Note: the PDK is modified. The flow below ran on IHP SG13G2 with a modified .lib file, in which the cells' delays, pin capacitances and power were randomly rescaled. The results are therefore not those of the original IHP SG13G2. The other PDK files (.lef, .gds, wire RC) are unchanged.

## src/rtl/mem_spi_pkg.sv

```systemverilog
// Shared constants, state encoding and load-data helpers for the SPI memory data port.
// Latency: n/a (package only).
// Backpressure: n/a (package only).
package mem_spi_pkg;

    localparam logic [7:0] SPI_CMD_READ  = 8'h03;
    localparam logic [7:0] SPI_CMD_WRITE = 8'h02;

    localparam logic [2:0] F3_B  = 3'b000;
    localparam logic [2:0] F3_H  = 3'b001;
    localparam logic [2:0] F3_W  = 3'b010;
    localparam logic [2:0] F3_BU = 3'b100;
    localparam logic [2:0] F3_HU = 3'b101;

    typedef enum logic [2:0] {IDLE, CMD, ADDR, DATA, DONE} state_t;

    // Number of data bytes moved on the wire; unlisted encodings act as words.
    function automatic logic [2:0] f3_nbytes(input logic [2:0] f3);
        case (f3)
            F3_B, F3_BU: f3_nbytes = 3'd1;
            F3_H, F3_HU: f3_nbytes = 3'd2;
            default:     f3_nbytes = 3'd4;
        endcase
    endfunction

    // rx holds the received bytes in wire order, first byte in the most significant
    // occupied position. Memory is little-endian, so the first byte is bits [7:0].
    function automatic logic [31:0] load_extend(input logic [2:0] f3, input logic [31:0] rx);
        logic [15:0] h;
        h = {rx[7:0], rx[15:8]};
        case (f3)
            F3_B:    load_extend = {{24{rx[7]}}, rx[7:0]};
            F3_BU:   load_extend = {24'h0, rx[7:0]};
            F3_H:    load_extend = {{16{h[15]}}, h};
            F3_HU:   load_extend = {16'h0, h};
            default: load_extend = {rx[7:0], rx[15:8], rx[23:16], rx[31:24]};
        endcase
    endfunction

endpackage

```

## src/rtl/spi_bit_engine.sv

```systemverilog
// SPI mode-0 bit engine: CLK_DIV divider, SCLK, bit counter, tx/rx shift registers.
// Latency: each bit lasts 2*CLK_DIV cycles (SCLK low half first); counters idle at 0 while i_run is low.
// Backpressure: none; the controlling FSM decides when to run, load and sample.
// Ports: i_clk/i_rst clock and sync reset; i_run enables the divider; i_load/i_load_dat load a
//        whole outgoing frame; i_rx_shift/i_miso shift one received bit; o_sclk/o_mosi drive the
//        wire; o_bit_start/o_bit_sample strobes; o_bit_cnt index of the current bit; o_rx_dat rx bits.
module spi_bit_engine #(
    parameter int CLK_DIV = 2,
    parameter int TXW     = 64,
    parameter int CNTW    = 7
) (
    input  logic            i_clk,
    input  logic            i_rst,
    input  logic            i_run,
    input  logic            i_load,
    input  logic [TXW-1:0]  i_load_dat,
    input  logic            i_rx_shift,
    input  logic            i_miso,
    output logic            o_sclk,
    output logic            o_mosi,
    output logic            o_bit_start,
    output logic            o_bit_sample,
    output logic [CNTW-1:0] o_bit_cnt,
    output logic [31:0]     o_rx_dat
);

    localparam int             DIVW     = (CLK_DIV > 1) ? $clog2(CLK_DIV) : 1;
    localparam logic [DIVW-1:0] DIV_LAST = DIVW'(CLK_DIV - 1);
    localparam logic [DIVW-1:0] DIV_ONE  = DIVW'(1);
    localparam logic [CNTW-1:0] CNT_ONE  = CNTW'(1);

    logic [DIVW-1:0] r_div;
    logic            r_sclk;
    logic [CNTW-1:0] r_bit_cnt;
    logic [TXW-1:0]  r_tx;
    logic [31:0]     r_rx;
    logic            w_half_end;

    assign w_half_end   = i_run && (r_div == DIV_LAST);
    // The edge closing the low half raises SCLK: that is where MISO is captured.
    assign o_bit_sample = w_half_end && !r_sclk;
    // The edge closing the high half drops SCLK and begins the next bit, so the
    // tx register advances on that same edge and MOSI only moves while SCLK is low.
    assign o_bit_start  = w_half_end && r_sclk;

    always_ff @(posedge i_clk) begin
        if (i_rst) begin
            r_div     <= '0;
            r_sclk    <= 1'b0;
            r_bit_cnt <= '0;
            r_tx      <= '0;
            r_rx      <= '0;
        end else begin
            if (!i_run) begin
                r_div     <= '0;
                r_sclk    <= 1'b0;
                r_bit_cnt <= '0;
            end else if (w_half_end) begin
                r_div  <= '0;
                r_sclk <= !r_sclk;
                if (r_sclk) begin
                    r_bit_cnt <= r_bit_cnt + CNT_ONE;
                end
            end else begin
                r_div <= r_div + DIV_ONE;
            end

            if (i_load) begin
                r_tx <= i_load_dat;
                r_rx <= '0;
            end else begin
                if (o_bit_start) begin
                    r_tx <= {r_tx[TXW-2:0], 1'b0};
                end
                if (i_rx_shift) begin
                    r_rx <= {r_rx[30:0], i_miso};
                end
            end
        end
    end

    assign o_sclk    = r_sclk;
    assign o_mosi    = r_tx[TXW-1];
    assign o_bit_cnt = r_bit_cnt;
    assign o_rx_dat  = r_rx;

endmodule

```

## src/rtl/mem_spi_data_port.sv

```systemverilog
// Memory-stage data port: each load/store becomes one SPI READ/WRITE frame to a serial SRAM.
// Latency: request seen in IDLE at cycle 0, DONE at cycle 1 + (8+ADDR_BITS+8N)*2*CLK_DIV.
// Backpressure: StallM holds the pipeline from the request cycle until DONE (one low cycle per access).
// Ports: CLK/RST clock and sync active-high reset; MemReadM/MemWriteM/Funct3M/ALUResultM/WriteDataM
//        access request; ReadDataM registered extended load data; StallM pipeline hold;
//        SPI_SCLK/SPI_CS_N/SPI_MOSI/SPI_MISO serial SRAM interface.
module mem_spi_data_port
    import mem_spi_pkg::*;
#(
    parameter int CLK_DIV   = 2,
    parameter int ADDR_BITS = 24
) (
    input  logic        CLK,
    input  logic        RST,
    input  logic        MemReadM,
    input  logic        MemWriteM,
    input  logic [2:0]  Funct3M,
    input  logic [31:0] ALUResultM,
    input  logic [31:0] WriteDataM,
    output logic [31:0] ReadDataM,
    output logic        StallM,
    output logic        SPI_SCLK,
    output logic        SPI_CS_N,
    output logic        SPI_MOSI,
    input  logic        SPI_MISO
);

    localparam int             TXW       = 8 + ADDR_BITS + 32;
    localparam int             CNTW      = $clog2(TXW + 1);
    localparam logic [CNTW-1:0] CMD_LAST  = CNTW'(7);
    localparam logic [CNTW-1:0] ADDR_LAST = CNTW'(8 + ADDR_BITS - 1);

    state_t          r_state;
    state_t          w_next;
    logic            r_is_load;
    logic [2:0]      r_funct3;
    logic [CNTW-1:0] r_last_bit;
    logic            r_cs_n;
    logic            r_stall;
    logic [31:0]     r_rdata;

    logic            w_req;
    logic            w_start;
    logic            w_enter_done;
    logic            w_run;
    logic            w_rx_shift;
    logic            w_sclk;
    logic            w_mosi;
    logic            w_bit_start;
    logic            w_bit_sample;
    logic [CNTW-1:0] w_bit_cnt;
    logic [CNTW-1:0] w_last_bit;
    logic [31:0]     w_rx_dat;
    logic [31:0]     w_tx_data;
    logic [TXW-1:0]  w_frame;
    logic            w_unused_addr;

    // Address bits above ADDR_BITS are not sent to the device.
    assign w_unused_addr = &{1'b0, ALUResultM};

    assign w_req = MemReadM | MemWriteM;
    assign w_run = (r_state == CMD) || (r_state == ADDR) || (r_state == DATA);

    // Whole frame is captured at request time so the pipeline inputs may change afterwards.
    // Store bytes go out lowest byte first; loads clock out zeros during the data phase.
    assign w_tx_data  = MemReadM ? 32'h0
                                 : {WriteDataM[7:0], WriteDataM[15:8], WriteDataM[23:16], WriteDataM[31:24]};
    assign w_frame    = {MemReadM ? SPI_CMD_READ : SPI_CMD_WRITE, ALUResultM[ADDR_BITS-1:0], w_tx_data};
    assign w_last_bit = ADDR_LAST + CNTW'({f3_nbytes(Funct3M), 3'b000});

    assign w_rx_shift = w_bit_sample && r_is_load && (r_state == DATA);

    always_comb begin
        w_next       = r_state;
        w_start      = 1'b0;
        w_enter_done = 1'b0;
        case (r_state)
            IDLE: begin
                if (w_req) begin
                    w_next  = CMD;
                    w_start = 1'b1;
                end
            end
            CMD:  if (w_bit_start && (w_bit_cnt == CMD_LAST))  w_next = ADDR;
            ADDR: if (w_bit_start && (w_bit_cnt == ADDR_LAST)) w_next = DATA;
            DATA: begin
                if (w_bit_start && (w_bit_cnt == r_last_bit)) begin
                    w_next       = DONE;
                    w_enter_done = 1'b1;
                end
            end
            DONE:    w_next = IDLE;
            default: w_next = IDLE;
        endcase
    end

    always_ff @(posedge CLK) begin
        if (RST) begin
            r_state    <= IDLE;
            r_is_load  <= 1'b0;
            r_funct3   <= 3'b000;
            r_last_bit <= '0;
            r_cs_n     <= 1'b1;
            r_stall    <= 1'b0;
            r_rdata    <= 32'h0;
        end else begin
            r_state <= w_next;
            if (w_start) begin
                r_is_load  <= MemReadM;
                r_funct3   <= Funct3M;
                r_last_bit <= w_last_bit;
                r_cs_n     <= 1'b0;
                r_stall    <= 1'b1;
            end
            if (w_enter_done) begin
                r_cs_n  <= 1'b1;
                r_stall <= 1'b0;
                if (r_is_load) begin
                    r_rdata <= load_extend(r_funct3, w_rx_dat);
                end
            end
        end
    end

    spi_bit_engine #(
        .CLK_DIV (CLK_DIV),
        .TXW     (TXW),
        .CNTW    (CNTW)
    ) u_engine (
        .i_clk        (CLK),
        .i_rst        (RST),
        .i_run        (w_run),
        .i_load       (w_start),
        .i_load_dat   (w_frame),
        .i_rx_shift   (w_rx_shift),
        .i_miso       (SPI_MISO),
        .o_sclk       (w_sclk),
        .o_mosi       (w_mosi),
        .o_bit_start  (w_bit_start),
        .o_bit_sample (w_bit_sample),
        .o_bit_cnt    (w_bit_cnt),
        .o_rx_dat     (w_rx_dat)
    );

    // The stall must be raised in the request cycle itself, before the FSM leaves IDLE.
    assign StallM    = r_stall | ((r_state == IDLE) && w_req && !RST);
    assign ReadDataM = r_rdata;
    assign SPI_SCLK  = w_sclk;
    assign SPI_CS_N  = r_cs_n;
    assign SPI_MOSI  = !r_cs_n && w_mosi;

endmodule
```

## config.mk

```make
export PLATFORM = ihp-sg13g2
export DESIGN_NAME = mem_spi_data_port
export DESIGN_NICKNAME = d
export VERILOG_FILES = /design/src/rtl/mem_spi_pkg.sv /design/src/rtl/spi_bit_engine.sv /design/src/rtl/mem_spi_data_port.sv
export SDC_FILE = /design/constraint.sdc
export NUM_CORES = 1
export LEC_CHECK = 0
export ABC_CLOCK_PERIOD_IN_PS = 3000
export BUFFER_PORTS_ARGS = -buffer_cell sg13g2_buf_2
export CORE_MARGIN = 25
export CORE_UTILIZATION = 50
export CTS_CLUSTER_DIAMETER = 120
export DETAILED_ROUTE_END_ITERATION = 7
export HOLD_SLACK_MARGIN = 0.03
export LIB_FILES = /design/modified/sg13g2_stdcell_typ_1p20V_25C.lib
export PLACE_DENSITY = 0.7
export SLEW_MARGIN = 20
export SYNTH_ARGS = -nofsm -noshare
export SYNTH_HDL_FRONTEND = slang
export SYNTH_HIERARCHICAL = 1
export SYNTH_SLANG_ARGS = --single-unit
```

## constraint.sdc

```tcl
create_clock -name CLK -period 3 [get_ports CLK]
set_input_delay 0.6 -clock CLK [delete_from_list [all_inputs] [get_ports CLK]]
set_output_delay 0.6 -clock CLK [all_outputs]
set_load 0.01 [all_outputs]
```

## ihp-sg13g2_excerpts/config.mk

```make
# Some lines of ihp-sg13g2/config.mk
# The design's config.mk overrides what is set with ?=.
export DONT_USE_CELLS += \
sg13g2_lgcp_1 \
sg13g2_sighold \
sg13g2_slgcp_1 \
sg13g2_dfrbp_2
export CORE_MARGIN ?= 17.5
export PLACE_DENSITY ?= 0.65
export MIN_ROUTING_LAYER    ?= Metal2
export MAX_ROUTING_LAYER    ?= Metal5
```

## ihp-sg13g2_excerpts/tech.lef

```lef
# Some lines of ihp-sg13g2/lef/sg13g2_tech.lef
LAYER Metal1
  TYPE ROUTING ;
  DIRECTION HORIZONTAL ;
  PITCH 0.42 ;
  WIDTH 0.16 ;
END Metal1
LAYER Metal2
  TYPE ROUTING ;
  DIRECTION VERTICAL ;
  PITCH 0.48 ;
  WIDTH 0.20 ;
END Metal2
LAYER Metal3
  TYPE ROUTING ;
  DIRECTION HORIZONTAL ;
  PITCH 0.42 ;
  WIDTH 0.20 ;
END Metal3
LAYER Metal4
  TYPE ROUTING ;
  DIRECTION VERTICAL ;
  PITCH 0.48 ;
  WIDTH 0.20 ;
END Metal4
LAYER Metal5
  TYPE ROUTING ;
  DIRECTION HORIZONTAL ;
  PITCH 0.42 ;
  WIDTH 0.20 ;
END Metal5
# Some lines of ihp-sg13g2/lef/sg13g2_stdcell.lef
SITE CoreSite
  CLASS CORE ;
  SIZE 0.48 BY 3.78 ;
END CoreSite
```

## ihp-sg13g2_excerpts/setRC.tcl

```tcl
# Some lines of ihp-sg13g2/setRC.tcl
# Resistance in kohm and capacitance in pF, per um of wire. Final timing uses extracted values instead.
set_layer_rc -layer Metal2 -resistance 2.53519E-03 -capacitance 1.69121E-04
set_layer_rc -layer Metal3 -resistance 1.54329E-03 -capacitance 1.82832E-04
set_layer_rc -layer Metal4 -resistance 6.31424E-04 -capacitance 1.66454E-04
set_layer_rc -layer Metal5 -resistance 6.84051E-04 -capacitance 8.57431E-05
set_wire_rc -signal -resistance 2.07259E-03 -capacitance 1.73072E-04
set_wire_rc -clock -resistance 2.48603E-03 -capacitance 1.44812E-04
```

## ihp-sg13g2_excerpts/modified/cells.lib

```liberty
/* modified .lib (not the original values) */
/* An excerpt, not the whole library; the values are the modified ones that the flow read. Cells:
   for some kinds of gate, the type with the most instances after synthesis of the first run. It
   also covers part of the worst setup path after synthesis of the first run. Delay tables are given
   for some arcs of that path, cut to the rows and columns near its slews and loads. Further tables
   are examples, with their first few index points only. Everything else is left out. */
/* /design/modified/sg13g2_stdcell_typ_1p20V_25C.lib (modified) */
library (sg13g2_stdcell_typ_1p20V_25C) {
  delay_model : table_lookup;
  capacitive_load_unit (1,pf);
  leakage_power_unit : "1pW";
  time_unit : "1ns";
  voltage_unit : "1V";
  nom_voltage : 1.2;
  power_lut_template (POWER_7x7ds1) {
    variable_1 : input_transition_time;
    variable_2 : total_output_net_capacitance;
  }
  lu_table_template (TIMING_DELAY_7x7ds1) {
    variable_1 : input_net_transition;
    variable_2 : total_output_net_capacitance;
  }
  power_lut_template (passive_POWER_7x1ds1) {
    variable_1 : input_transition_time;
  }
  cell (sg13g2_a21oi_1) {
    area : 9.072;
    cell_leakage_power : 112.187;
    pin (Y) {
      direction : "output";
      function : "!((A1*A2)+B1)";
      timing () {
        related_pin : "A1";
        timing_sense : negative_unate;
        timing_type : combinational;
        cell_fall (TIMING_DELAY_7x7ds1) {
          index_1 ("0.0966, 0.174");
          index_2 ("0.001, 0.0234");
          values ( \
            "0.0864771, 0.222122", \
            "0.109452, 0.268677" \
          );
        }
      }
      internal_power () {
        related_pin : "B1";
        rise_power (POWER_7x7ds1) {
          index_1 ("0.0186, 0.0966");
          index_2 ("0.001, 0.0234");
          values ( \
            "0.00154335, 0.00185128", \
            "0.00150244, 0.00168001" \
          );
        }
      }
    }
    pin (A1) {
      direction : "input";
      capacitance : 0.00304406;
    }
    pin (A2) {
      direction : "input";
      capacitance : 0.00307998;
    }
    pin (B1) {
      direction : "input";
      capacitance : 0.00290707;
    }
  }
  cell (sg13g2_and4_1) {
    area : 14.5152;
    cell_leakage_power : 153.428;
    pin (X) {
      direction : "output";
      function : "(A*B*C*D)";
      timing () {
        related_pin : "A";
        timing_sense : positive_unate;
        timing_type : combinational;
        cell_rise (TIMING_DELAY_7x7ds1) {
          index_1 ("0.0186, 0.0966");
          index_2 ("0.001, 0.0234, 0.039");
          values ( \
            "0.22529, 0.389367, 0.479592", \
            "0.284843, 0.450278, 0.540342" \
          );
        }
      }
      internal_power () {
        related_pin : "D";
        rise_power (POWER_7x7ds1) {
          index_1 ("0.0186, 0.0966");
          index_2 ("0.001, 0.0234");
          values ( \
            "0.0146882, 0.0150339", \
            "0.0144026, 0.0148373" \
          );
        }
      }
    }
    pin (A) {
      direction : "input";
      capacitance : 0.00239347;
    }
    pin (B) {
      direction : "input";
      capacitance : 0.00252075;
    }
    pin (C) {
      direction : "input";
      capacitance : 0.0025161;
    }
    pin (D) {
      direction : "input";
      capacitance : 0.00252414;
    }
  }
  cell (sg13g2_buf_1) {
    area : 7.2576;
    cell_leakage_power : 59.5712;
    pin (X) {
      direction : "output";
      function : "A";
      timing () {
        related_pin : "A";
        timing_sense : positive_unate;
        timing_type : combinational;
        cell_fall (TIMING_DELAY_7x7ds1) {
          index_1 ("0.0186, 0.0966");
          index_2 ("0.001, 0.0234");
          values ( \
            "0.063238, 0.129469", \
            "0.102578, 0.170563" \
          );
        }
      }
    }
    pin (A) {
      direction : "input";
      capacitance : 0.00226339;
    }
  }
  cell (sg13g2_buf_2) {
    area : 9.072;
    pin (X) {
      direction : "output";
      function : "A";
      timing () {
        related_pin : "A";
        timing_sense : positive_unate;
        timing_type : combinational;
        cell_rise (TIMING_DELAY_7x7ds1) {
          index_1 ("0.0186, 0.0966");
          index_2 ("0.001, 0.0468");
          values ( \
            "0.067282, 0.151442", \
            "0.11221, 0.197668" \
          );
        }
      }
    }
    pin (A) {
      direction : "input";
      capacitance : 0.00261926;
    }
  }
  cell (sg13g2_dfrbpq_1) {
    area : 48.9888;
    cell_leakage_power : 362.466;
    pin (Q) {
      direction : "output";
      function : "IQ";
      timing () {
        related_pin : "CLK";
        timing_sense : non_unate;
        timing_type : rising_edge;
        cell_rise (TIMING_DELAY_7x7ds1) {
          index_1 ("0.0186, 0.0966");
          index_2 ("0.001, 0.0234, 0.039");
          values ( \
            "0.192264, 0.272514, 0.325793", \
            "0.238476, 0.319433, 0.372855" \
          );
        }
      }
    }
    pin (CLK) {
      direction : "input";
      capacitance : 0.0034621;
      internal_power () {
        rise_power (passive_POWER_7x1ds1) {
          index_1 ("0.0186, 0.0966");
          values ( \
            "0.00773276, 0.00746235" \
          );
        }
      }
    }
    pin (D) {
      direction : "input";
      capacitance : 0.00177452;
    }
    pin (RESET_B) {
      direction : "input";
      capacitance : 0.00635832;
    }
    ff (IQ,IQN) {
      clear : "RESET_B'";
      clocked_on : "CLK";
      next_state : "D";
    }
  }
  cell (sg13g2_inv_1) {
    area : 5.4432;
    cell_leakage_power : 51.0326;
    pin (Y) {
      direction : "output";
      function : "!(A)";
      timing () {
        related_pin : "A";
        timing_sense : negative_unate;
        timing_type : combinational;
        cell_rise (TIMING_DELAY_7x7ds1) {
          index_1 ("0.0966, 0.174");
          index_2 ("0.001, 0.0234, 0.039");
          values ( \
            "0.0720985, 0.230556, 0.311939", \
            "0.0895213, 0.291464, 0.382339" \
          );
        }
      }
    }
    pin (A) {
      direction : "input";
      capacitance : 0.00275275;
    }
  }
  cell (sg13g2_mux2_1) {
    area : 18.144;
    cell_leakage_power : 167.511;
    pin (X) {
      direction : "output";
      function : "(!S*A0)+(S*A1)";
      timing () {
        related_pin : "A0";
        timing_sense : positive_unate;
        timing_type : combinational;
        cell_rise (TIMING_DELAY_7x7ds1) {
          index_1 ("0.0186, 0.0966, 0.174");
          index_2 ("0.001, 0.0234, 0.039");
          values ( \
            "0.135307, 0.256255, 0.332279", \
            "0.196129, 0.317647, 0.393837", \
            "0.237519, 0.360566, 0.437001" \
          );
        }
      }
    }
    pin (A0) {
      direction : "input";
      capacitance : 0.00369813;
    }
    pin (A1) {
      direction : "input";
      capacitance : 0.00383653;
    }
    pin (S) {
      direction : "input";
      capacitance : 0.00671691;
    }
  }
  cell (sg13g2_nand2_1) {
    area : 7.2576;
    cell_leakage_power : 66.6214;
    pin (Y) {
      direction : "output";
      function : "!(A*B)";
    }
    pin (A) {
      direction : "input";
      capacitance : 0.00268391;
    }
    pin (B) {
      direction : "input";
      capacitance : 0.00276965;
    }
  }
  cell (sg13g2_nand2b_1) {
    area : 9.072;
    pin (Y) {
      direction : "output";
      function : "!(!A_N*B)";
      timing () {
        related_pin : "A_N";
        timing_sense : positive_unate;
        timing_type : combinational;
        cell_rise (TIMING_DELAY_7x7ds1) {
          index_1 ("0.0186, 0.0966, 0.174");
          index_2 ("0.001, 0.0234");
          values ( \
            "0.0578198, 0.130495", \
            "0.0948396, 0.168148", \
            "0.118187, 0.192167" \
          );
        }
      }
    }
    pin (A_N) {
      direction : "input";
      capacitance : 0.00208523;
    }
    pin (B) {
      direction : "input";
      capacitance : 0.00281359;
    }
  }
  cell (sg13g2_nor2_1) {
    area : 7.2576;
    pin (Y) {
      direction : "output";
      function : "!(A+B)";
      timing () {
        related_pin : "A";
        timing_sense : negative_unate;
        timing_type : combinational;
        cell_rise (TIMING_DELAY_7x7ds1) {
          index_1 ("0.0186, 0.0966");
          index_2 ("0.001, 0.0234");
          values ( \
            "0.0750867, 0.309521", \
            "0.117443, 0.365232" \
          );
        }
      }
    }
    pin (A) {
      direction : "input";
      capacitance : 0.00380085;
    }
    pin (B) {
      direction : "input";
      capacitance : 0.00364882;
    }
  }
  cell (sg13g2_nor2b_1) {
    area : 9.072;
    cell_leakage_power : 67.7342;
    pin (Y) {
      direction : "output";
      function : "!(A+!B_N)";
    }
    pin (A) {
      direction : "input";
      capacitance : 0.00365435;
    }
    pin (B_N) {
      direction : "input";
      capacitance : 0.00283241;
    }
  }
  cell (sg13g2_o21ai_1) {
    area : 9.072;
    cell_leakage_power : 140.57;
    pin (Y) {
      direction : "output";
      function : "!((A1+A2)*B1)";
      timing () {
        related_pin : "A1";
        timing_sense : negative_unate;
        timing_type : combinational;
        cell_rise (TIMING_DELAY_7x7ds1) {
          index_1 ("0.0186, 0.0966, 0.174");
          index_2 ("0.001, 0.0234, 0.039");
          values ( \
            "0.0868939, 0.290715, 0.430279", \
            "0.123953, 0.332842, 0.472774", \
            "0.148049, 0.368895, 0.509339" \
          );
        }
      }
    }
    pin (A1) {
      direction : "input";
      capacitance : 0.00424815;
    }
    pin (A2) {
      direction : "input";
      capacitance : 0.00420916;
    }
    pin (B1) {
      direction : "input";
      capacitance : 0.00404413;
    }
  }
  cell (sg13g2_or4_1) {
    area : 14.5152;
    cell_leakage_power : 142.725;
    pin (X) {
      direction : "output";
      function : "(A+B+C+D)";
      timing () {
        related_pin : "A";
        timing_sense : positive_unate;
        timing_type : combinational;
        cell_rise (TIMING_DELAY_7x7ds1) {
          index_1 ("0.0186, 0.0966, 0.174");
          index_2 ("0.001, 0.0234, 0.039");
          values ( \
            "0.082411, 0.167373, 0.221279", \
            "0.134969, 0.219744, 0.273668", \
            "0.171287, 0.257569, 0.311296" \
          );
        }
      }
    }
    pin (A) {
      direction : "input";
      capacitance : 0.00245846;
    }
    pin (B) {
      direction : "input";
      capacitance : 0.00237229;
    }
    pin (C) {
      direction : "input";
      capacitance : 0.00234117;
    }
    pin (D) {
      direction : "input";
      capacitance : 0.00226318;
    }
  }
  cell (sg13g2_tiehi) {
    area : 7.2576;
    cell_leakage_power : 42.3883;
    pin (L_HI) {
      direction : "output";
      function : "1";
    }
  }
  cell (sg13g2_xor2_1) {
    area : 14.5152;
    cell_leakage_power : 97.953;
    pin (X) {
      direction : "output";
      function : "(A^B)";
      timing () {
        related_pin : "A";
        timing_sense : non_unate;
        timing_type : combinational;
        cell_rise (TIMING_DELAY_7x7ds1) {
          index_1 ("0.0186, 0.0966, 0.174");
          index_2 ("0.001, 0.0234");
          values ( \
            "0.0786931, 0.255494", \
            "0.117035, 0.299848", \
            "0.140499, 0.337184" \
          );
        }
      }
    }
    pin (A) {
      direction : "input";
      capacitance : 0.0074114;
    }
    pin (B) {
      direction : "input";
      capacitance : 0.00662494;
    }
  }
}
```

(results with the modified .lib)
---- Cells and area after synthesis of the first run, for the excerpt's cell types ----
cells by type
  cell type         number  total area (um2)
  a21oi_1           190     1,723.7
  dfrbpq_1          148     7,250.3
  o21ai_1           77      698.5
  nor2b_1           71      644.1
  and4_1            64      929.0
  nand2_1           63      457.2
  buf_1             47      341.1
  nand2b_1          46      417.3
  mux2_1            42      762.0
  nor2_1            26      188.7
  buf_2             24      217.7
  inv_1             12      65.3
  xor2_1            3       43.5
  or4_1             2       29.0
  tiehi             2       14.5
  other types (18)  58      852.4
  all cells         875     14,634.6

---- Slew, load and delay along the worst setup path after synthesis of the first run ----
OpenSTA, ideal clock, no wires.
start of the path
  path type ............................... in2reg
  input arrival ........................... 0.6000 ns
arc by arc
  cell type  arc       edges         input transition (ns)  fanout  load capacitance (pF)  arc delay (ns)
  buf_1      A -> X    fall -> fall  0.0000                 7       0.0208                 0.1121
  nor2_1     A -> Y    fall -> rise  0.0865                 2       0.0050                 0.1558
  nand2b_1   A_N -> Y  rise -> rise  0.1182                 1       0.0027                 0.1068
  buf_2      A -> X    rise -> rise  0.0457                 9       0.0287                 0.1341
  inv_1      A -> Y    rise -> fall  0.0833                 7       0.0210                 0.1847
  inv_1      A -> Y    fall -> rise  0.1440                 1       0.0027                 0.0965
  buf_2      A -> X    rise -> rise  0.0769                 10      0.0237                 0.1431
  buf_2      A -> X    rise -> rise  0.0729                 10      0.0354                 0.1624
  buf_1      A -> X    rise -> rise  0.0992                 10      0.0302                 0.2026
  a21oi_1    A1 -> Y   rise -> fall  0.1575                 1       0.0018                 0.1100
end of the path
  arrival time ............................ 2.0080 ns
  required time ........................... 2.8328 ns
  setup slack ............................. 0.8247 ns

(results with the modified .lib)
==> impl_metrics.toml, run 1 <==
[setup_path]
timing.rr.end = "ReadDataM[26]"
crit_fanout = 8
crit_chain = "inv_1 -> a21oi_1 -> nand3_1 -> inv_2 -> nor2b_1 -> nand2b_1 -> or4_1 -> buf_1 -> mux2_1"
slowest_stage = "or4_1"
rrSetupSlack_ns = 0.36
r2r-start = "r_state[0]"
critPathCaptureType = "flop"
max_stage_delay_ns = 0.38
critical_path_class = "flop to flop"
reg2regPathDepth = 9
crit_path_start_kind = "flop"
worstPathRequired_ns = 3.30
cp.arrival_ns = 2.95

[finish]
final_common_cell = "a21oi_1"
diodes = 0
multiInputGateArea_mm2 = 0.00635
fill_cells = 1461
mostFrequentLayoutCells = "190 x a21oi_1, 149 x tiehi, 148 x dfrbpq_1"
seq_area_mm2 = 0.00725
final_util = 0.646
nets = 1287
area_growth_pct = 25.2
final_layout_size_suffix_gt1_frac = 0.140

[grt]
antenna_found_initial = 0
grt_pass1_vias = 6922
grt_max_degree = 17
grt_use_total = 0.0741
grt_pass1_wl_um = 42300
grt.overflow.total = 0

[clock_tree]
cts_resized = 0
h-tree-depth = 5
cts_setup_buffers = 0
cts_hold_buf = 0
clkTransAtPathRegs_ns = 0.03
clock_sinks = 148
cts_root_buf = "buf_8"
cts_tree = "built"
clkLatencyLatePin_ns = 0.46
clockBufferDepth = 3
cts_buffers = 49

[sta]
finalHoldViolations = 0
fin_crit_ns = 2.64
fin_setup_tns_ns = 0
period_share = 0.882
worstMarginPinSlew_ns = 0.451
finClkSkew_ns = 0.00542
fin_ws_ns = 0.355
report.final.slew_viol_count = 0
timing.final.setup_violations = 0
max_freq_mhz = 378
slew_headroom = 0.820
fanout_violations = 1
rsz0062_at_grt = "no"

[drt]
drc = 0
post_drt_wl_per_cell_um = 21.6
ant_nets = 0
viasPerCell = 5.47
num_vias = 6702
finalWirelength_um = 26400
drt_iter0_drc = 347
dr.pass1.iters = 4

[yosys]
yosysTopAreaCell = "dfrbpq_1"
syn_area_per_cell_um2 = 16.7
yosys-top-cells-area = "dfrbpq_1 50%, a21oi_1 12%, and4_1 6.3%, mux2_1 5.2%, o21ai_1 4.8%"
syn_inst = 875
synth_top_area_frac = 0.495
yosys_register_bits = 148
ys_types = 33
synth_area_mm2 = 0.0146
ys_warn_count = 4
yosysSeqAreaShare = 0.495

[floorplanning]
tapCellCount = 0
die_height_um = 221
die_x_um = 221
row_count = 44
coreArea_mm2 = 0.0283
die_area_mm2 = 0.0489
io_pins = 108
initial_core_util = 0.516

[power_and_ir_drop]
leakage_nw = 525
finalPower_mw = 4.18
power_density_mw_per_mm2 = 228
ir_worst_vdd_mv = 5.66

[run_status]
status = "finished, violations left"
violations = "fanout limit"

[flow_run]
drv_cap = 0

[min_path]
hold_path_depth = 3
hp-start = "Funct3M[0]"
hold_end = "r_funct3[0]"
hp-class = "primary input to flop"

[place]
routabilityCongestion = 0.523
io_buffers = 99
hpwl_um = 20400
post-place-ws_ns = 0.336
## worst max path at each step
stage          startpoint                 to  slack [ns]  cells after the start
6_report       r_state[0]      ReadDataM[26]        0.36                      9
5_1_grt        r_state[0]      ReadDataM[22]        0.08                      9
4_1_cts        r_state[0]      ReadDataM[26]        0.29                      9
3_5_place_dp   r_state[0]      ReadDataM[26]        0.34                      9
3_3_place_gp   r_state[0]      ReadDataM[26]        0.40                      9
2_1_floorplan    MemReadM  u_engine/r_tx[10]        0.82                     10
## Yosys cell counts (all sizes together)
cell type,instances
a21oi,190
dfrbpq,148
buf,87
o21ai,77
nor2b,71
and4,64
nand2,63
nand2b,46
mux2,43
nor2,26
inv,14
a22oi,10
nor3,7
and2,6
nand4,5
xor2,3
a21o,2
nand3b,2
or4,2
tiehi,2
xnor2,2
a221oi,1
and3,1
nand3,1
nor4,1
tielo,1
## sequential cells by signal, summed over array words and instances (netlist names), 2 cells and up
| signal | flops |
|---|---|
| ReadDataM | 32 |
| r_funct3 | 3 |
| r_last_bit | 2 |
| r_state | 3 |
| u_engine/o_bit_cnt | 7 |
| u_engine/o_rx_dat | 32 |
| u_engine/r_tx | 64 |
## where the power goes
part           switching [mW]  internal [mW]  total (mW)
Combinational           0.177         0.0755       0.252
Sequential             0.0267           1.93        1.96
Clock                   0.739           1.23        1.97
Total                   0.943           3.23        4.18
## metrics by stage
stage,hold WS (ns),cells,cell area [µm²]
finish,0.375,1225,18300
global route,0.348,1225,18300
CTS,0.346,1225,18300
detailed placement,0.381,1164,16600
global placement,0.367,1164,16600
floorplan,0.348,1027,15700
## kinds of logic after synthesis
family	count (synthesis)	share of synthesized area
xor+xnor	5	0.00496
other cells	3	0.00149
buf+inv	101	0.0689
mux	43	0.0534
flops	148	0.495
simple gates	295	0.200
compound gates	280	0.176
## worst max-delay path: cells and delay by family (launching register included)
family | cells | cell delay (ns)
flip-flops | 1 | 0.28
buffers and inverters | 3 | 0.66
multiplexers | 1 | 0.34
AND/OR/NAND/NOR | 4 | 1.00
AO/OA/AOI/OAI | 1 | 0.21
## cell type report
class	instances	share of cell area
multi-input combinational	623	0.347
sequential	148	0.396
inverter	14	0.00436
clock buffer	61	0.0916
timing repair buffer	224	0.0999
tie	155	0.0614
## layer usage
metal / GRT usage / wire, µm / vias up
Metal1: - / - / 3729
Metal2: 0.182 / 13800 / 2877
Metal3: 0.120 / 12000 / 96
Metal4: 0.00109 / 681 / 0
Metal5: 0 / 0 / -
Note: power is estimated with default switching activity, not from simulation.
==> inputs of run 2 (changes only) <==
CORE_UTILIZATION = 55   (was 50)
PLACE_DENSITY = 0.76   (was 0.7)
(results with the modified .lib)
==> run 2 against run 1 <==
Effect of this change: the flow still finishes with violations (fanout limit); cell count shrank 0.33%; register-to-register slack lost 0.07 ns; fmax shrank 2.6%; clock skew grew 0.0041 ns; sequential share of layout area grew 0.055 points; worst setup slack lost 0.072 ns; non-clock buffer count shrank 4; combinational power is essentially flat; critical path type unchanged; largest cell class unchanged; highest routed layer unchanged.
==> impl_metrics.toml, run 2 (synthesis gave the netlist of run 1 again) <==
[run_status]
violations = "fanout limit"
status = "finished, violations left"

[place]
routabilityCongestion = 0.533
post-place-ws_ns = 0.281
hpwl_um = 20300
io_buffers = 99

[sta]
hold-worst-slack_ns = 0.358
max_freq_mhz = 368
rsz0062_at_grt = "no"
fin_setup_tns_ns = 0
fanout_violations = 1
report.final.slew_viol_count = 0
worstMarginPinSlew_ns = 0.498
period_share = 0.905
finClkSkew_ns = 0.00952
timing.final.setup_violations = 0
slew_headroom = 0.801
fin_ws_ns = 0.284
finalHoldViolations = 0
fin_crit_ns = 2.72

[power_and_ir_drop]
p_switching_uw = 941
power_frac_comb = 0.060
power_density_mw_per_mm2 = 228
ir_worst_vdd_mv = 4.53
clockPowerShare = 0.471
finalPower_mw = 4.17
leakage_nw = 423
p_sw_frac = 0.225
power_frac_seq = 0.469
internal_power_mw = 3.23

[setup_path]
slowest_stage = "or4_1"
critical_path_class = "flop to flop"
crit_path_start_kind = "flop"
worstPathRequired_ns = 3.30
crit_start = "r_state[1]"
worstPathBufferInverterCount = 3
crit_fanout = 8
reg2regPathDepth = 9
crit_chain = "inv_1 -> a21oi_1 -> nand3_1 -> inv_2 -> nor2b_1 -> nand2b_1 -> or4_1 -> buf_1 -> mux2_1"
timing.rr.end = "ReadDataM[4]"
cp.arrival_ns = 3.02
rrSetupSlack_ns = 0.28
r2r-start = "r_state[1]"
critPathTopFamily = "simple AND/OR/NAND/NOR gates"
crit_end = "ReadDataM[4]"
max_stage_delay_ns = 0.37
crit_cells = 9
critPathCaptureType = "flop"

[clock_tree]
clock_sinks = 148
clkTransAtPathRegs_ns = 0.03
h-tree-depth = 5
cts_buffers = 49
cts_tree = "built"
clockBufferDepth = 3
cts_setup_buffers = 0
cts_resized = 0
cts_hold_buf = 0
cts_root_buf = "buf_8"
clkLatencyLatePin_ns = 0.46

[grt]
grt_pass1_vias = 6915
antenna_found_initial = 0
grt_pass1_wl_um = 43000
grt_max_degree = 17
grt_use_total = 0.0805
grt.overflow.total = 0

[finish]
nets = 1283
area_growth_pct = 25.0
regMostFlops = "u_engine/r_tx"
mostFrequentLayoutCells = "190 x a21oi_1, 149 x tiehi, 148 x dfrbpq_1"
fill_cells = 1162
final_common_cell = "a21oi_1"
final_layout_size_suffix_gt1_frac = 0.140
diodes = 0
largest_reg_flops = 64

[floorplanning]
initial_core_util = 0.568
tapCellCount = 0
row_count = 42
coreArea_mm2 = 0.0258
die_height_um = 213
die_area_mm2 = 0.0454
io_pins = 108
die_x_um = 213

[drt]
num_vias = 6869
dr.pass1.iters = 4
viasPerCell = 5.63
post_drt_wl_per_cell_um = 22.0
drc = 0
finalWirelength_um = 26900
drt_iter0_drc = 338
ant_nets = 0

[min_path]
hold_path_depth = 3
hp-class = "primary input to flop"

[flow_run]
drv_cap = 0
==> run 2: cell types whose count changed in the layout (fill, tap and decap cells not counted) <==
cell,change
buf_1,-3
buf_2,-2
buf_4,+1
==> run 2: worst min-delay path by stage <==
stage,from,to
after floorplan,u_engine/o_rx_dat[30],u_engine/o_rx_dat[31]
after CTS,SPI_MISO,u_engine/o_rx_dat[0]
after global routing,SPI_MISO,u_engine/o_rx_dat[0]
final,SPI_MISO,u_engine/o_rx_dat[0]
after detailed placement,u_engine/o_rx_dat[18],u_engine/o_rx_dat[19]
after global placement,u_engine/o_rx_dat[31],u_engine/o_rx_dat[31]
==> run 2: stage by stage <==
step	utilization	instances	instance area [µm²]
2_1_floorplan	-	1027	15700
3_3_place_gp	0.645	1160	16600
3_5_place_dp	0.645	1160	16600
4_1_cts	0.710	1221	18300
5_1_grt	0.710	1221	18300
6_report	0.710	1221	18300
==> run 2: power groups by stage <==
stage / Clock [mW] / Sequential (mW) / Combinational [mW]
global route: 2.09 / 1.96 / 0.284
global placement: 0 / 1.97 / 0.240
finish: 1.97 / 1.96 / 0.249
CTS: 1.99 / 1.96 / 0.245
floorplan: 0 / 1.97 / 0.177
detailed placement: 0 / 1.98 / 0.244
==> run 2: worst register-to-register path, stage delays in order, from the launching register on <==
cell and delay (ns):
dfrbpq_1 0.28, inv_1 0.12, a21oi_1 0.31, nand3_1 0.21
inv_2 0.19, nor2b_1 0.33, nand2b_1 0.10, or4_1 0.37
buf_1 0.32, mux2_1 0.34
==> run 2: metal layers <==
layer / track usage / wire length, µm / share of wire / up-vias
Metal1: - / - / - / 3719
Metal5: 0 / 0 / 0 / -
Metal3: 0.123 / 11700 / 0.43 / 141
Metal4: 0.00252 / 968 / 0.036 / 0
Metal2: 0.205 / 14200 / 0.53 / 3009
==> run 2: final cells by class <==
cell class	count	area, µm²	area share
multi-input combinational	623	6350	0.347
clock buffer	61	1680	0.0918
timing repair buffer	220	1800	0.0986
inverter	14	79.8	0.00436
sequential	148	7250	0.396
tie	155	1120	0.0615
==> inputs of run 3 (changes only) <==
CORE_UTILIZATION = 45   (was 55)
PLACE_DENSITY = 0.64   (was 0.76)
SYNTH_HIERARCHICAL = not set   (was 1)
(results with the modified .lib)
==> run 3 against run 2 <==
Effect of this change: power is 0.14% lower; clock power is essentially flat; first-iteration DRC count fell by 36%; highest routed layer is now Metal5; fmax increased by 7.4%; largest power group unchanged; register-to-register slack improved by 0.19 ns; via count fell by 9.0%; sequential share of layout area up 2.0 points; the run still ends with fanout limit unresolved; core utilization shrank 14 points; area after synthesis down 5.4%.
==> impl_metrics.toml, run 3 <==
[grt]
antenna_found_initial = 0
grt.overflow.total = 0
grt_pass1_vias = 6549
grt_pass1_wl_um = 41200
grt_use_total = 0.0688
grt_max_degree = 17

[power_and_ir_drop]
power_frac_seq = 0.469
p_sw_frac = 0.225
finalPower_mw = 4.17
internal_power_mw = 3.23
power_density_mw_per_mm2 = 239
ir_worst_vdd_mv = 9.11
p_switching_uw = 938
clockPowerShare = 0.474
leakage_nw = 649
power_frac_comb = 0.058

[drt]
drt_iter0_drc = 215
drc = 0
ant_nets = 0
dr.pass1.iters = 4
viasPerCell = 5.50
post_drt_wl_per_cell_um = 23.0
finalWirelength_um = 26100
num_vias = 6253

[yosys]
yosys_register_bits = 148
syn_inst = 808
synth_top_area_frac = 0.524
yosysTopAreaCell = "dfrbpq_1"
yosys-top-cells-count = "158 x nand2_1, 148 x dfrbpq_1, 118 x a21oi_1"
synth_area_mm2 = 0.0138
yosysSeqAreaShare = 0.524
synthFlopType = "dfrbpq_1"
ys_types = 37
ys_warn_count = 1
syn_area_per_cell_um2 = 17.1
yosysMostFrequentCell = "nand2_1"
yosys-top-cells-area = "dfrbpq_1 52%, nand2_1 8.3%, a21oi_1 7.7%, mux2_1 4.2%, a22oi_1 3.1%"

[setup_path]
crit_path_start_kind = "flop"
critical_path_class = "flop to flop"
cp.arrival_ns = 2.80
rrSetupSlack_ns = 0.47
crit_fanout = 8
worstPathRequired_ns = 3.27
timing.rr.end = "ReadDataM[22]"
critPathCaptureType = "flop"
reg2regPathDepth = 8
r2r-start = "u_engine.o_bit_cnt[1]"

[run_status]
violations = "fanout limit"
status = "finished, violations left"

[place]
io_buffers = 99
hpwl_um = 20100
routabilityCongestion = 0.517

[sta]
max_freq_mhz = 396
worstMarginPinSlew_ns = 0.585
report.final.slew_viol_count = 0
fin_crit_ns = 2.53
slew_headroom = 0.767
rsz0062_at_grt = "no"
finClkSkew_ns = 0.00507
fanout_violations = 1
finalHoldViolations = 0
timing.final.setup_violations = 0
fin_setup_tns_ns = 0
period_share = 0.843

[finish]
mostFrequentLayoutCells = "158 x nand2_1, 148 x dfrbpq_1, 148 x tiehi"
regMostFlops = "u_engine.r_tx"
largest_reg_flops = 64
area_growth_pct = 25.8
diodes = 0
nets = 1198
final_layout_size_suffix_gt1_frac = 0.177
final_common_cell = "nand2_1"

[clock_tree]
clkTransAtPathRegs_ns = 0.03
clock_sinks = 148
cts_resized = 0
clockBufferDepth = 3
cts_tree = "built"
cts_hold_buf = 0
cts_setup_buffers = 0
h-tree-depth = 5
clkLatencyLatePin_ns = 0.46
cts_root_buf = "buf_8"
cts_buffers = 49

[flow_run]
drv_cap = 0

[floorplanning]
die_x_um = 225
coreArea_mm2 = 0.0304
initial_core_util = 0.456
die_height_um = 225
row_count = 46
tapCellCount = 0
io_pins = 108
die_area_mm2 = 0.0508

[min_path]
hold_end = "r_funct3[2]"
hp-class = "primary input to flop"
hp-start = "Funct3M[2]"
hold_path_depth = 3
-- run 3: kinds of logic (layout without fill, tap and decap cells) --
family / Yosys count / count (layout) / share of synthesized area
mux: 32 / 32 / 0.0420
flops: 148 / 148 / 0.524
xor+xnor: 9 / 9 / 0.00944
compound gates: 206 / 206 / 0.147
buf+inv: 93 / 274 / 0.0654
simple gates: 319 / 319 / 0.211
other cells: 1 / 148 / 0.000524
-- run 3: layout make-up --
cell class | count | area (µm²)
multi-input cells | 566 | 5680
repair buffers | 204 | 1680
clock buffers | 61 | 1680
fillers | 1664 | 13000
inverters | 9 | 49.0
flip-flops and latches | 148 | 7250
tie cells | 148 | 1070
-- run 3: through the flow --
step	cells	setup slack [ns]	cell area (µm²)	util	hold slack, ns
6_report	1136	0.472	17400	0.573	0.359
5_1_grt	1136	0.268	17400	0.573	0.325
4_1_cts	1136	0.445	17400	0.573	0.335
3_5_place_dp	1075	0.456	15700	0.518	0.367
3_3_place_gp	1075	0.537	15700	0.518	0.361
2_1_floorplan	955	0.868	14900	-	0.345
-- run 3: metal layers --
metal   up-vias  wire length, µm  GRT usage
Metal5        -                2          0
Metal4        2              523  0.0000858
Metal3       72            11800      0.111
Metal2     2758            13800      0.170
Metal1     3421                -          -
-- run 3: worst max-delay path by stage --
stage	start	endpoint	slack [ns]	depth (start not counted)
6_report	u_engine.o_bit_cnt[1]	ReadDataM[22]	0.47	8
5_1_grt	r_state[2]	StallM	0.27	6
4_1_cts	u_engine.o_bit_cnt[0]	ReadDataM[22]	0.45	8
3_5_place_dp	u_engine.o_bit_cnt[0]	ReadDataM[22]	0.46	8
3_3_place_gp	u_engine.o_bit_cnt[0]	ReadDataM[22]	0.54	8
2_1_floorplan	MemReadM	StallM	0.87	6
-- run 3: worst max-delay path, stage by stage, from the launching register on --
cell and delay [ns]:
dfrbpq_1 0.29, and3_2 0.38, a221oi_1 0.18, nor4_2 0.38, buf_2 0.26, buf_1 0.19
buf_1 0.26, a21oi_1 0.19, nor3_2 0.21
-- run 3: power groups by stage --
stage	clock, mW	combinational (mW)	sequential, mW
finish	1.97	0.240	1.95
global route	2.10	0.273	1.96
CTS	2.01	0.239	1.95
detailed placement	0	0.238	1.97
global placement	0	0.234	1.97
floorplan	0	0.172	1.96
